===== config.mk =====
export PLATFORM = ihp-sg13g2
export DESIGN_NAME = bscan_chain_driver
export DESIGN_NICKNAME = d
export VERILOG_FILES = /design/src/rtl/bscan_chain_driver.sv
export SDC_FILE = /design/constraint.sdc
export NUM_CORES = 1
export LEC_CHECK = 0
export ABC_AREA = 1
export BUFFER_PORTS_ARGS = -buffer_cell sg13g2_buf_2
export CAP_MARGIN = 30
export CELL_PAD_IN_SITES_DETAIL_PLACEMENT = 1
export CELL_PAD_IN_SITES_GLOBAL_PLACEMENT = 2
export CORE_MARGIN = 20
export CORE_UTILIZATION = 38
export CTS_CLUSTER_DIAMETER = 100
export DETAILED_ROUTE_END_ITERATION = 8
export PLACE_DENSITY = 0.92
export SYNTH_ARGS = -nofsm -noshare
export SYNTH_HDL_FRONTEND = slang
export SYNTH_SLANG_ARGS = --single-unit

===== constraint.sdc =====
create_clock -name tck -period 1.2 [get_ports tck]
set_clock_uncertainty 0.15 [all_clocks]
set_input_delay 0.12 -clock tck [delete_from_list [all_inputs] [get_ports tck]]
set_output_delay 0.12 -clock tck [all_outputs]
set_load 0.01 [all_outputs]

===== src/rtl/bscan_chain_driver.sv =====
// Host-side boundary scan sequencer: one capture/shift/update pass per accepted start,
// serialising the load vector onto tdi while collecting tdo into capture_data_out.
module bscan_chain_driver #(
  parameter int unsigned CHAIN_LENGTH   = 32,
  parameter int unsigned CAPTURE_CYCLES = 2
) (
  input  logic                    tck,
  input  logic                    reset_n,
  input  logic                    start,
  input  logic                    abort,
  input  logic                    test_mode_req,
  input  logic [CHAIN_LENGTH-1:0] load_vector,
  input  logic                    tdo,
  output logic                    tdi,
  output logic [3:0]              control,
  output logic                    ready,
  output logic                    busy,
  output logic                    done,
  output logic [CHAIN_LENGTH-1:0] capture_data_out
);

  localparam int unsigned CW = $clog2(CHAIN_LENGTH + 1);
  localparam logic [CW-1:0] CAP_LAST   = CW'(CAPTURE_CYCLES - 1);
  localparam logic [CW-1:0] SHIFT_LAST = CW'(CHAIN_LENGTH - 1);

  typedef enum logic [2:0] {IDLE, CAPTURE, SHIFT, UPDATE, DONE} state_t;

  state_t                  state, state_n;
  logic [CW-1:0]           cnt, cnt_n;
  logic [CHAIN_LENGTH-1:0] tx, tx_n, rx, rx_n, cap_n;
  logic                    mode, mode_n;
  logic                    tdi_n, ready_n, busy_n, done_n;
  logic [3:0]              control_n;

  always_comb begin
    state_n = state;
    cnt_n   = cnt;
    tx_n    = tx;
    rx_n    = rx;
    mode_n  = mode;
    cap_n   = capture_data_out;
    unique case (state)
      IDLE: begin
        if (start) begin
          tx_n    = load_vector;
          mode_n  = test_mode_req;
          rx_n    = '0;
          cnt_n   = '0;
          state_n = CAPTURE;
        end
      end
      CAPTURE: begin
        if (abort) begin
          state_n = IDLE;
        end else if (cnt == CAP_LAST) begin
          cnt_n   = '0;
          state_n = SHIFT;
        end else begin
          cnt_n = cnt + CW'(1);
        end
      end
      SHIFT: begin
        if (abort) begin
          state_n = IDLE;
        end else begin
          tx_n = tx << 1;
          rx_n = {rx[CHAIN_LENGTH-2:0], tdo};
          if (cnt == SHIFT_LAST) begin
            cnt_n   = '0;
            state_n = UPDATE;
          end else begin
            cnt_n = cnt + CW'(1);
          end
        end
      end
      UPDATE: begin
        // The update pulse has already reached the chain; abort only withholds the result.
        if (abort) begin
          state_n = IDLE;
        end else begin
          cap_n   = rx;
          state_n = DONE;
        end
      end
      DONE:    state_n = IDLE;
      default: state_n = IDLE;
    endcase
  end

  // Outputs are registered from the next-state values so they line up with the state they describe.
  always_comb begin
    tdi_n     = (state_n == SHIFT) ? tx_n[CHAIN_LENGTH-1] : 1'b0;
    ready_n   = (state_n == IDLE);
    busy_n    = (state_n == CAPTURE) || (state_n == SHIFT) || (state_n == UPDATE);
    done_n    = (state_n == DONE);
    control_n = {mode_n, state_n == UPDATE, state_n == SHIFT, state_n == CAPTURE};
  end

  always_ff @(posedge tck or negedge reset_n) begin
    if (!reset_n) begin
      state            <= IDLE;
      cnt              <= '0;
      tx               <= '0;
      rx               <= '0;
      mode             <= 1'b0;
      tdi              <= 1'b0;
      control          <= '0;
      ready            <= 1'b1;
      busy             <= 1'b0;
      done             <= 1'b0;
      capture_data_out <= '0;
    end else begin
      state            <= state_n;
      cnt              <= cnt_n;
      tx               <= tx_n;
      rx               <= rx_n;
      mode             <= mode_n;
      tdi              <= tdi_n;
      control          <= control_n;
      ready            <= ready_n;
      busy             <= busy_n;
      done             <= done_n;
      capture_data_out <= cap_n;
    end
  end

endmodule


Word level (Yosys, flattened, before mapping)

Index checks and enable logic that the tools add are counted.

Register bits after elaboration: 114
Input port bits: 38
Output and inout port bits: 40
Logic and storage cells: 57

$add $sub $neg: 1
Equality and inequality tests: 12
Multiplexer cells: 22
Bitwise operators: 1
Reductions and logical operators: 9

Operators by type and width:

| operator                                                              | number |
|---|---|
| 32-bit two-way mux                                                    | 4 |
| 32-bit case mux with 2 select lines                                   | 2 |
| 6-bit two-way mux                                                     | 5 |
| 3-bit two-way mux                                                     | 6 |
| 6-bit case mux with 3 select lines                                    | 1 |
| 3-bit by 2-bit equality test with 1-bit output, second input constant | 4 |
| 3-bit case mux with 4 select lines                                    | 1 |
| 6-bit by 1-bit adder with 6-bit output, second input constant         | 1 |
| 3-bit by 1-bit equality test with 1-bit output, second input constant | 2 |
| 6-bit by 1-bit equality test with 1-bit output, second input constant | 1 |
| 6-bit by 5-bit equality test with 1-bit output, second input constant | 1 |
| 3-bit zero test                                                       | 2 |
| 2-bit inequality test, second input constant                          | 3 |
| 4-bit AND reduction                                                   | 1 |
| 3-bit equality test, second input constant                            | 1 |
| 1-bit two-way mux                                                     | 3 |
| 3-bit AND reduction                                                   | 1 |
| 3-bit nonzero test                                                    | 1 |
| 1-bit logical OR                                                      | 2 |
| 2-bit AND reduction                                                   | 1 |
| 2-bit nonzero test                                                    | 1 |
| 1-bit inverter                                                        | 1 |

Depth between registers and ports, before layout

Gate-level depths: netlist (run 1).

Depth after elaboration: 7
Mapped depth: 10
Mapped depth without buffers: 10

Worst setup path before layout (run 1)

No wires, ideal clock.

Kind: register to register
From: register, netlist name done
To: register rx[24]
Setup time: 0.126 ns
Data arrival time: 0.765 ns
Required time: 0.924 ns
Setup slack: 0.159 ns
Stages on the path, launching flop included: 8
Buffers on the path: 2
Period minus slack after synthesis: 1.041 ns
Cell sequence: dfrbpq_1 nor2_2 nand3_1 buf_4 nand2_2 buf_2 nand3_1 o21ai_1

RTL lines:

| item                 | line | source |
|---|---|---|
| to (signal assigned) | 116  | `rx <= rx_n;` |
| to (decl)            | 30   | `logic [CHAIN_LENGTH-1:0] tx, tx_n, rx, rx_n, cap_n;` |

Worst setup path in the final report (run 1)

From: register state[0]
To: register cnt[2]

Word-level cells in the longest chain between the ends: 3
Elaborated cells between the ends (all ways): 9
Those cells by class: eq/ne: 5; mux: 1; reduce/logical: 3

RTL lines:

| item                                                                                | line | source |
|---|---|---|
| from (decl)                                                                         | 28   | `state_t state, state_n;` |
| from (signal assigned)                                                              | 113  | `state <= state_n;` |
| 3-bit by 1-bit equality test with 1-bit output, or another cell as far along        | 42   | `unique case (state)` |
| 2-bit inequality test (no source line) / 3-bit nonzero test (equally long branches) | -    |  |
| 4-bit AND reduction (no source line)                                                | -    |  |
| to (signal assigned)                                                                | 114  | `cnt <= cnt_n;` |
| to (decl)                                                                           | 29   | `logic [CW-1:0] cnt, cnt_n;` |

Several ways; a longest one is shown, not always the timed one.
A chain may end at the register's enable or synchronous reset.

==> results of run 1 <==
==> registers in the layout (all words and copies together) (netlist names), 2 cells and up <==
name              cells
state                 2
rx                   32
capture_data_out     32
cnt                   6
tx                   32
control               4
==> cells in the final DEF, fill, tap and decap left out <==
| cell type | netlist | final |
|---|---|---|
| dfrbpq_1 | 112 | 109 |
| buf_2 | 13 | 101 |
| o21ai_1 | 96 | 96 |
| inv_1 | 76 | 74 |
| buf_1 | 8 | 52 |
| nand2_1 | 48 | 44 |
| nand3_1 | 37 | 37 |
| dlygate4sd3_1 | 0 | 36 |
| a22oi_1 | 32 | 32 |
| buf_16 | 0 | 24 |
| buf_8 | 6 | 23 |
| nand2_2 | 7 | 11 |
| nor2_2 | 5 | 7 |
| nor2_1 | 8 | 6 |
| a21oi_1 | 5 | 4 |
| nand2b_1 | 4 | 4 |
| inv_2 | 3 | 3 |
| dfrbpq_2 | 0 | 3 |
| inv_4 | 0 | 2 |
| buf_4 | 1 | 2 |
| a21oi_2 | 0 | 1 |
| nor3_2 | 1 | 1 |
| nor2b_1 | 1 | 1 |
| mux2_1 | 1 | 1 |
| xnor2_1 | 1 | 1 |
==> path summary, 6_finish.rpt <==
kind,cells after the start,start,slack [ps],to
worst max-delay path,8,state[0]$_DFF_PN0_,-70,cnt[2]$_DFFE_PN0P_
worst min-delay path,2,capture_data_out[26]$_DFFE_PN0P_,140,capture_data_out[26]$_DFFE_PN0P_
worst max register to register,8,state[0]$_DFF_PN0_,-70,cnt[2]$_DFFE_PN0P_
worst min register to register,2,capture_data_out[26]$_DFFE_PN0P_,140,capture_data_out[26]$_DFFE_PN0P_
max in group asynchronous,4,reset_n,110,tx[6]$_DFFE_PN0P_
min in group asynchronous,2,reset_n,320,capture_data_out[8]$_DFFE_PN0P_
==> critical path, stage by stage (launching register included) <==
cell and delay, ps:
dfrbpq_2 190, nor2_2 90, nand3_1 140, buf_2 150, buf_8 90, nand2_2 80, buf_2 110, buf_1 80
a22oi_1 60
==> power by group <==
| group | switching [mW] | total, mW | internal (mW) |
|---|---|---|---|
| Sequential | 0.251 | 6.27 | 6.02 |
| Clock | 1.04 | 3.04 | 2.00 |
| Combinational | 1.27 | 2.71 | 1.43 |
| Total | 2.56 | 12.0 | 9.45 |
==> final cells by class <==
class	count	area, um^2	share of cell area (%)
sequential	112	5492	46.79
timing repair buffer	221	2792	23.79
multi-input combinational	246	2259	19.24
clock buffer	17	749.3	6.383
inverter	79	446.3	3.802
==> kinds of logic (layout without fill, tap and decap cells) <==
group                  count (synthesis)  in the layout  synth area share (%)
AO/OA/AOI/OAI                        133            133                 14.89
XOR/XNOR                               1              1                0.1711
buffers and inverters                107            317                 9.046
flip-flops                           112            112                 64.67
multiplexers                           1              1                0.2138
AND/OR/NAND/NOR                      111            111                 11.01
==> timing repair <==
item	CTS	global route
cloned	0	0
setup endpoints to repair	37	62
resized for setup	15	49
hold buffers	36	0
pin swaps	3	15
setup buffers	10	22
hold endpoints to repair	39	0
==> per-layer routing <==
| layer | wire, um | global-route usage (%) |
|---|---|---|
| Metal5 | 0 | 0 |
| Metal4 | 579 | 0.2479 |
| Metal3 | 7320 | 9.488 |
| Metal2 | 11620 | 19.58 |
==> impl_metrics.env, run 1 <==
export IMPL_io_pins=78
export IMPL_dp_hpwl_um=13120
export IMPL_grt_antenna_before_repair=0
export IMPL_end_kind="flop"
export IMPL_status="finished with violations"
export IMPL_drc=0
export IMPL_start_util_pct=39.70
export IMPL_p_leak_nw=632.6
export IMPL_tapCellCount=0
export IMPL_post_route_period_util_pct=105.6
export IMPL_vias_per_cell=5.973
export IMPL_clk_pin_slew_ps=30
export IMPL_setup_viol=15
export IMPL_grt_usage_pct=7.025
export IMPL_crit_type="reg2reg"
export IMPL_ys_types=20
export IMPL_yosysMostFrequentCell="dfrbpq_1"
export IMPL_synth_area_mm2=0.008486
export IMPL_yosysTopAreaCellShare_pct=64.67
export IMPL_tns_ps=-345.4
export IMPL_wl_per_cell_um=28.92
export IMPL_max_freq_ghz=0.7891
export IMPL_num_vias=4032
export IMPL_num_rows=38
export IMPL_power_density_mw_per_mm2=1023
export IMPL_area_growth_pct=38.34
export IMPL_tightest_slew_ps=245.4
export IMPL_placed_area_mm2=0.009674
export IMPL_synth_top_area_cell="dfrbpq_1"
export IMPL_syn_avg_cell_area_um2=18.25
export IMPL_die_area_mm2=0.03589
export IMPL_h_tree_depth=4
export IMPL_clock_sinks=112
export IMPL_fin_area_mm2=0.01174
export IMPL_first_iter_violations=216
export IMPL_setup_worst_path_start_class="flop"
export IMPL_coreArea_mm2=0.02137
export IMPL_ys_flop_type="dfrbpq_1"
export IMPL_overflow=0
export IMPL_ir_worst_vdd_v=0.01824
export IMPL_numPlacedInstances=591
export IMPL_gp_congestion=0.4929
export IMPL_cts_max_path_buffers=2
export IMPL_worst_ep_required_time_ps=1230
export IMPL_worstPathArrival_ps=1290
export IMPL_syn_nets=503
export IMPL_grt_max_degree=17
export IMPL_drive_gt1_share_pct=26.37
export IMPL_cts_buffers=17
export IMPL_yosys_top_cells_count="dfrbpq_1 (112), o21ai_1 (96), inv_1 (76), nand2_1 (48), nand3_1 (37)"
export IMPL_dr_pass1_iters=4
export IMPL_worst_slack_ps=-67.32
export IMPL_cts_root_buf="buf_8"
export IMPL_whs_ps=136.9
export IMPL_maxSlewHeadroom_pct=90.21
export IMPL_drv_cap=0
export IMPL_final_hold_violation_count=0
export IMPL_grt_pass1_wl_um=28970
export IMPL_cts_tree="done"
export IMPL_cp_max_fo=4
export IMPL_clkLatencyLatePin_ps=300
export IMPL_failed_checks="fanout limit, setup timing"
export IMPL_synth_area_leaders="dfrbpq_1 (65%), o21ai_1 (10%), inv_1 (4.9%)"
export IMPL_die_h_um=189.4
export IMPL_ys_ff_latch=112
export IMPL_num_antenna_cells=0
export IMPL_postLayoutCoreUtil_pct=54.92
export IMPL_fin_cells=675
export IMPL_rsz0062_at_grt="true"
export IMPL_dpl_worst_slack_ps=-113.4
export IMPL_drv_slew=0
export IMPL_min_path_type="reg2reg"
export IMPL_routed_wl_um=19520
export IMPL_nets=715
export IMPL_netlist_instances=465
export IMPL_drv_fanout=1
export IMPL_grt_pass1_vias=4207
export IMPL_fillers=1372
export IMPL_antenna_left=0
export IMPL_period_needed_ps=1267
export IMPL_ys_warnings_count=1
export IMPL_io_buffers=77
export IMPL_die_x_um=189.4
export IMPL_synth_yosys_seq_area_share_pct=64.67
export IMPL_power_total_mw=12.01
Note: power is estimated with default switching activity, not from simulation.
==> run 2: changes to the inputs <==
- ABC_AREA: 1 -> default
- CORE_UTILIZATION: 38 -> 39
==> run 2 against run 1 <==
Against the previous run: the run ends with fanout limit unresolved; die area grew 0.48%; via count shrank 6.3%; first-iteration DRC count fell by 0.46%; global-route usage is 0.35 points lower; final cell count down 6.5%; flip-flop and latch count unchanged; synthesized area grew 3.2%; critical path depth fell by 3; register-to-register slack improved by 90 ps; count of clock-buffer cells in the layout unchanged; sequential power down 0.6%; critical path type unchanged; critical endpoint is now capture_data_out[30]$_DFFE_PN0P_; largest power group unchanged.
==> impl_metrics.env, run 2 <==
export IMPL_status="finished with violations"
export IMPL_failed_checks="fanout limit"
export IMPL_synth_area_mm2=0.008762
export IMPL_r2r_start="done$_DFF_PN0_"
export IMPL_grt_pass1_wl_um=27680
export IMPL_min_path_type="in2reg"
export IMPL_dpl_worst_slack_ps=-48.56
export IMPL_grt_antenna_before_repair=0
export IMPL_wl_per_cell_um=29.09
export IMPL_cts_max_path_buffers=2
export IMPL_ys_warnings_count=1
export IMPL_h_tree_depth=4
export IMPL_gp_congestion=0.5086
export IMPL_cp_max_fo=8
export IMPL_period_needed_ps=1178
export IMPL_synth_area_leaders="dfrbpq_1 (63%), nand2_1 (11%), mux2_1 (6.8%)"
export IMPL_worst_slack_ps=21.63
export IMPL_cts_root_buf="buf_8"
export IMPL_vias_per_cell=5.989
export IMPL_fin_cells=631
export IMPL_rrSetupSlack_ps=20
export IMPL_io_buffers=77
export IMPL_drv_fanout=1
export IMPL_clock_sinks=112
export IMPL_clkLatencyLatePin_ps=290
export IMPL_postLayoutCoreUtil_pct=54.20
export IMPL_numPlacedInstances=565
export IMPL_die_h_um=189.9
export IMPL_rsz0062_at_grt="true"
export IMPL_ir_worst_vdd_v=0.02082
export IMPL_antenna_left=0
export IMPL_whs_ps=59.30
export IMPL_top_regs="capture_data_out (32), rx (32), tx (32)"
export IMPL_final_hold_violation_count=0
export IMPL_p_leak_nw=653.4
export IMPL_final_common_cell="nand2_1"
export IMPL_ys_types=29
export IMPL_wl_metal2_um=11050
export IMPL_crit_type="reg2reg"
export IMPL_first_iter_violations=215
export IMPL_tapCellCount=0
export IMPL_drv_slew=0
export IMPL_maxSlewHeadroom_pct=90.84
export IMPL_holdCritStartpoint="abort"
export IMPL_final_cell_mix="nand2_1 (125), dfrbpq_1 (109), buf_2 (102)"
export IMPL_dp_hpwl_um=12820
export IMPL_io_pins=78
export IMPL_area_growth_pct=32.64
export IMPL_grt_pass1_vias=4026
export IMPL_grt_max_degree=17
export IMPL_num_rows=38
export IMPL_max_freq_ghz=0.8486
export IMPL_end_kind="flop"
export IMPL_overflow=0
export IMPL_yosysMostFrequentCell="nand2_1"
export IMPL_start_util_pct=40.86
export IMPL_grt_usage_pct=6.670
export IMPL_post_route_period_util_pct=98.20
export IMPL_num_vias=3779
export IMPL_nets=671
export IMPL_drive_gt1_share_pct=27.89
export IMPL_tightest_slew_ps=229.7
export IMPL_ys_ff_latch=112
export IMPL_routed_wl_um=18360
export IMPL_coreArea_mm2=0.02144
export IMPL_netlist_instances=438
export IMPL_wl_metal4_um=321
export IMPL_wl_metal3_um=6984
export IMPL_setup_viol=0
export IMPL_power_density_mw_per_mm2=983.3
export IMPL_cts_tree="done"
export IMPL_worst_ep_required_time_ps=1220
export IMPL_yosysTopAreaCellShare_pct=62.63
export IMPL_clk_pin_slew_ps=30
export IMPL_crit_path_start="done$_DFF_PN0_"
export IMPL_drv_cap=0
export IMPL_syn_nets=476
export IMPL_drc=0
export IMPL_cts_buffers=17
export IMPL_ys_flop_type="dfrbpq_1"
export IMPL_die_x_um=189.9
export IMPL_fillers=1324
export IMPL_num_antenna_cells=0
export IMPL_synth_top_area_cell="dfrbpq_1"
export IMPL_syn_avg_cell_area_um2=20.00
export IMPL_yosys_top_cells_count="nand2_1 (133), dfrbpq_1 (112), o21ai_1 (40), a22oi_1 (34), mux2_1 (33)"
export IMPL_dr_pass1_iters=4
export IMPL_synth_yosys_seq_area_share_pct=62.63
export IMPL_die_area_mm2=0.03606
export IMPL_worstPathArrival_ps=1200
export IMPL_setup_worst_path_start_class="flop"
==> run 2: cell types whose count changed after synthesis, moves of 4 or more <==
cell,delta
nand2_1,+85
inv_1,-66
o21ai_1,-56
nand3_1,-33
mux2_1,+32
buf_1,-7
nand2_2,-7
buf_8,+5
nor4_1,+5
and2_1,+4
==> run 2: metrics by stage <==
| stage | cell area (um^2) | total power [mW] | TNS (ps) |
|---|---|---|---|
| 3_3_place_gp | 9870 | 7.888 | 0 |
| 3_5_place_dp | 9870 | 7.996 | -1124 |
| 6_report | 11620 | 11.43 | 0 |
| 4_1_cts | 11230 | 11.11 | 0 |
| 5_1_grt | 11620 | 11.83 | -1213 |
| 2_1_floorplan | 8762 | 7.375 | 0 |
==> run 2: worst paths after layout <==
kind,to,depth (start not counted)
worst min register to register,tx[9]$_DFFE_PN0P_,2
worst max register to register,capture_data_out[30]$_DFFE_PN0P_,5
worst max-delay path,capture_data_out[30]$_DFFE_PN0P_,5
worst min-delay path,cnt[1]$_DFFE_PN0P_,5
max in group asynchronous,tx[20]$_DFFE_PN0P_,4
min in group asynchronous,cnt[5]$_DFFE_PN0P_,2
==> run 2: kinds of logic after synthesis <==
kind of cell	synth area share, %
multiplexers	6.835
AO/OA/AOI/OAI	8.974
XOR/XNOR	0.4971
buffers and inverters	5.778
flip-flops	62.63
AND/OR/NAND/NOR	15.28
==> run 2: metal layers <==
layer | track usage, % | up-vias | part of all wire, %
Metal3 | 8.959 | 48 | 38
Metal5 | 0 | - | 0
Metal2 | 18.89 | 1774 | 60
Metal4 | 0 | 0 | 1.7
Metal1 | - | 1957 | -
==> run 2: cell type report <==
class,instances,area (um^2),share of cell area (%)
Timing Repair Buffer,206,2480,21.34
Multi-Input combinational cell,286,2845,24.48
Clock buffer,17,749.3,6.448
Inverter,10,54.43,0.4684
Sequential cell,112,5492,47.26
==> run 2: timing repair <==
action                     in CTS  in global routing
setup buffers                   2                 13
hold buffers                   35                  0
pin swaps                       1                 12
gates resized for setup         8                 48
hold endpoints to repair       37                  0
setup endpoints to repair      59                 88
==> run 2: worst max-delay path, cell delays in order (launching register included) <==
cell,delay [ps]
dfrbpq_2,200
nor2_2,130
nand3_1,190
buf_8,140
buf_4,100
mux2_1,140
==> run 2: power by group <==
group          internal (mW)  switching [mW]
clock network           1.99            1.01
logic                   1.13            1.07
registers               5.97           0.263
total                   9.09            2.34
==> run 3: changes to the inputs <==
- CORE_UTILIZATION: 39 -> 40
- CTS_BUF_LIST: default -> sg13g2_buf_8
- PLACE_DENSITY: 0.92 -> 0.94
==> run 3 against run 2 <==
Against the previous run: the flow finishes with violations (fanout limit, setup timing); die area fell by 2.0%; utilization fell by 2.7 points; highest routed layer unchanged; fmax fell by 4.0%; sequential share of layout area rose by 2.9 points; final cell count fell by 0.16%; final area fell by 5.9%; non-clock buffer count fell by 1; critical path depth rose by 2.
==> impl_metrics.env, run 3 (synthesis results as in run 2) <==
export IMPL_drv_cap=0
export IMPL_post_route_period_util_pct=102.3
export IMPL_crit_family="buffers and inverters"
export IMPL_power_density_mw_per_mm2=912.1
export IMPL_numPlacedInstances=567
export IMPL_die_area_mm2=0.03534
export IMPL_clk_pin_slew_ps=30
export IMPL_dr_pass1_iters=5
export IMPL_wl_metal3_um=6786
export IMPL_num_vias=3810
export IMPL_crit_type="reg2reg"
export IMPL_drv_fanout=1
export IMPL_drv_slew=0
export IMPL_worst_ep_required_time_ps=1160
export IMPL_h_tree_depth=4
export IMPL_status="finished with violations"
export IMPL_placed_area_mm2=0.009820
export IMPL_dpl_worst_slack_ps=-113.9
export IMPL_clkLatencyLatePin_ps=230
export IMPL_cts_buffers=17
export IMPL_ir_worst_vdd_v=0.02454
export IMPL_final_cell_mix="nand2_1 (133), dfrbpq_1 (109), buf_2 (103)"
export IMPL_max_freq_ghz=0.8143
export IMPL_wl_per_cell_um=28.09
export IMPL_gp_congestion=0.5170
export IMPL_period_needed_ps=1228
export IMPL_maxSlewHeadroom_pct=90.25
export IMPL_num_rows=38
export IMPL_setup_worst_path_start_class="flop"
export IMPL_end_kind="flop"
export IMPL_min_path_type="in2reg"
export IMPL_wl_metal2_um=10650
export IMPL_failed_checks="fanout limit, setup timing"
export IMPL_fin_cells=630
export IMPL_grt_usage_pct=6.747
export IMPL_die_x_um=188
export IMPL_power_total_mw=9.978
export IMPL_p_leak_nw=657.8
export IMPL_nets=670
export IMPL_num_antenna_cells=0
export IMPL_worstPathCellList="buf_1 > xor2_1 > a22oi_1 > buf_2 > buf_1 > o21ai_1 > o21ai_1"
export IMPL_coreArea_mm2=0.02124
export IMPL_overflow=0
export IMPL_io_pins=78
export IMPL_cts_tree="done"
export IMPL_cts_max_path_buffers=2
export IMPL_worstPathArrival_ps=1190
export IMPL_whs_ps=25.41
export IMPL_worst_slack_ps=-28.10
export IMPL_final_hold_violation_count=0
export IMPL_cts_root_buf="buf_8"
export IMPL_die_h_um=188
export IMPL_fin_area_mm2=0.01094
export IMPL_tightest_slew_ps=244.5
export IMPL_vias_per_cell=6.048
export IMPL_rsz0062_at_grt="true"
export IMPL_grt_antenna_before_repair=0
export IMPL_grt_pass1_vias=4019
export IMPL_dp_hpwl_um=12740
export IMPL_start_util_pct=41.26
export IMPL_path_buf_inv=3
export IMPL_grt_max_degree=17
export IMPL_drive_gt1_share_pct=23.81
export IMPL_cp_max_fo=7
export IMPL_top_regs="capture_data_out (32), rx (32), tx (32)"
export IMPL_critPathMaxStageDelay_ps=220
export IMPL_io_buffers=77
export IMPL_drc=0
export IMPL_wl_metal4_um=262
export IMPL_antenna_left=0
export IMPL_tapCellCount=0
export IMPL_area_growth_pct=24.85
export IMPL_clock_sinks=112
export IMPL_routed_wl_um=17700
export IMPL_setup_viol=2
export IMPL_first_iter_violations=152
export IMPL_rrSetupSlack_ps=-30
export IMPL_cpMaxStageDelayCell="dfrbpq_2"
export IMPL_grt_pass1_wl_um=27840
export IMPL_final_common_cell="nand2_1"
run 3: routing by layer:
metal / part of all wire [%] / global-route usage [%]
Metal2: 60 / 19.09
Metal4: 1.5 / 0
Metal5: 0 / 0
Metal3: 38 / 9.079
run 3: final cells by class:
class / instances / area, um^2
Timing Repair Buffer: 205 / 2205
Fill cell: 1374 / 10300
Sequential cell: 112 / 5492
Inverter: 10 / 54.43
Multi-Input combinational cell: 286 / 2787
Clock buffer: 17 / 401.0
run 3: power breakdown:
group / total [mW] / internal, mW / switching [mW]
Combinational: 1.88 / 0.880 / 1.00
Clock: 1.88 / 1.03 / 0.849
Sequential: 6.21 / 5.96 / 0.253
Total: 9.98 / 7.87 / 2.10
run 3: final timing paths:
path                                    startpoint                                to  cells past startpoint
worst max-delay path            state[0]$_DFF_PN0_                cnt[1]$_DFFE_PN0P_                      7
worst min-delay path                         abort              control[1]$_DFF_PN0_                      3
worst max register to register  state[0]$_DFF_PN0_                cnt[1]$_DFFE_PN0P_                      7
worst min register to register  tx[10]$_DFFE_PN0P_                tx[10]$_DFFE_PN0P_                      2
max in group asynchronous                  reset_n  capture_data_out[12]$_DFFE_PN0P_                      3
min in group asynchronous                  reset_n                tx[20]$_DFFE_PN0P_                      2
run 3: through the flow:
step	utilization [%]	setup TNS (ps)
2_1_floorplan	-	0
3_3_place_gp	46.24	-101.1
3_5_place_dp	46.24	-1091
4_1_cts	51.03	0
5_1_grt	51.51	-379.1
6_report	51.51	-46.83
run 3: what timing repair did:
item / 4_1_cts / 5_1_grt
hold buffers: 34 / 0
setup buffers: 4 / 8
pin swaps: 2 / 3
endpoints found under the setup margin: 57 / 86
gates cloned: 0 / 0
resized for setup: 7 / 13
hold endpoints to repair: 35 / 0
run 3: tightest hold or removal path: cells and delay by family:
kind | cells | cell delay (ps)
and+or+nand+nor | 1 | 120
AOI/OAI and AO/OA | 1 | 60
buffers and inverters | 1 | 60
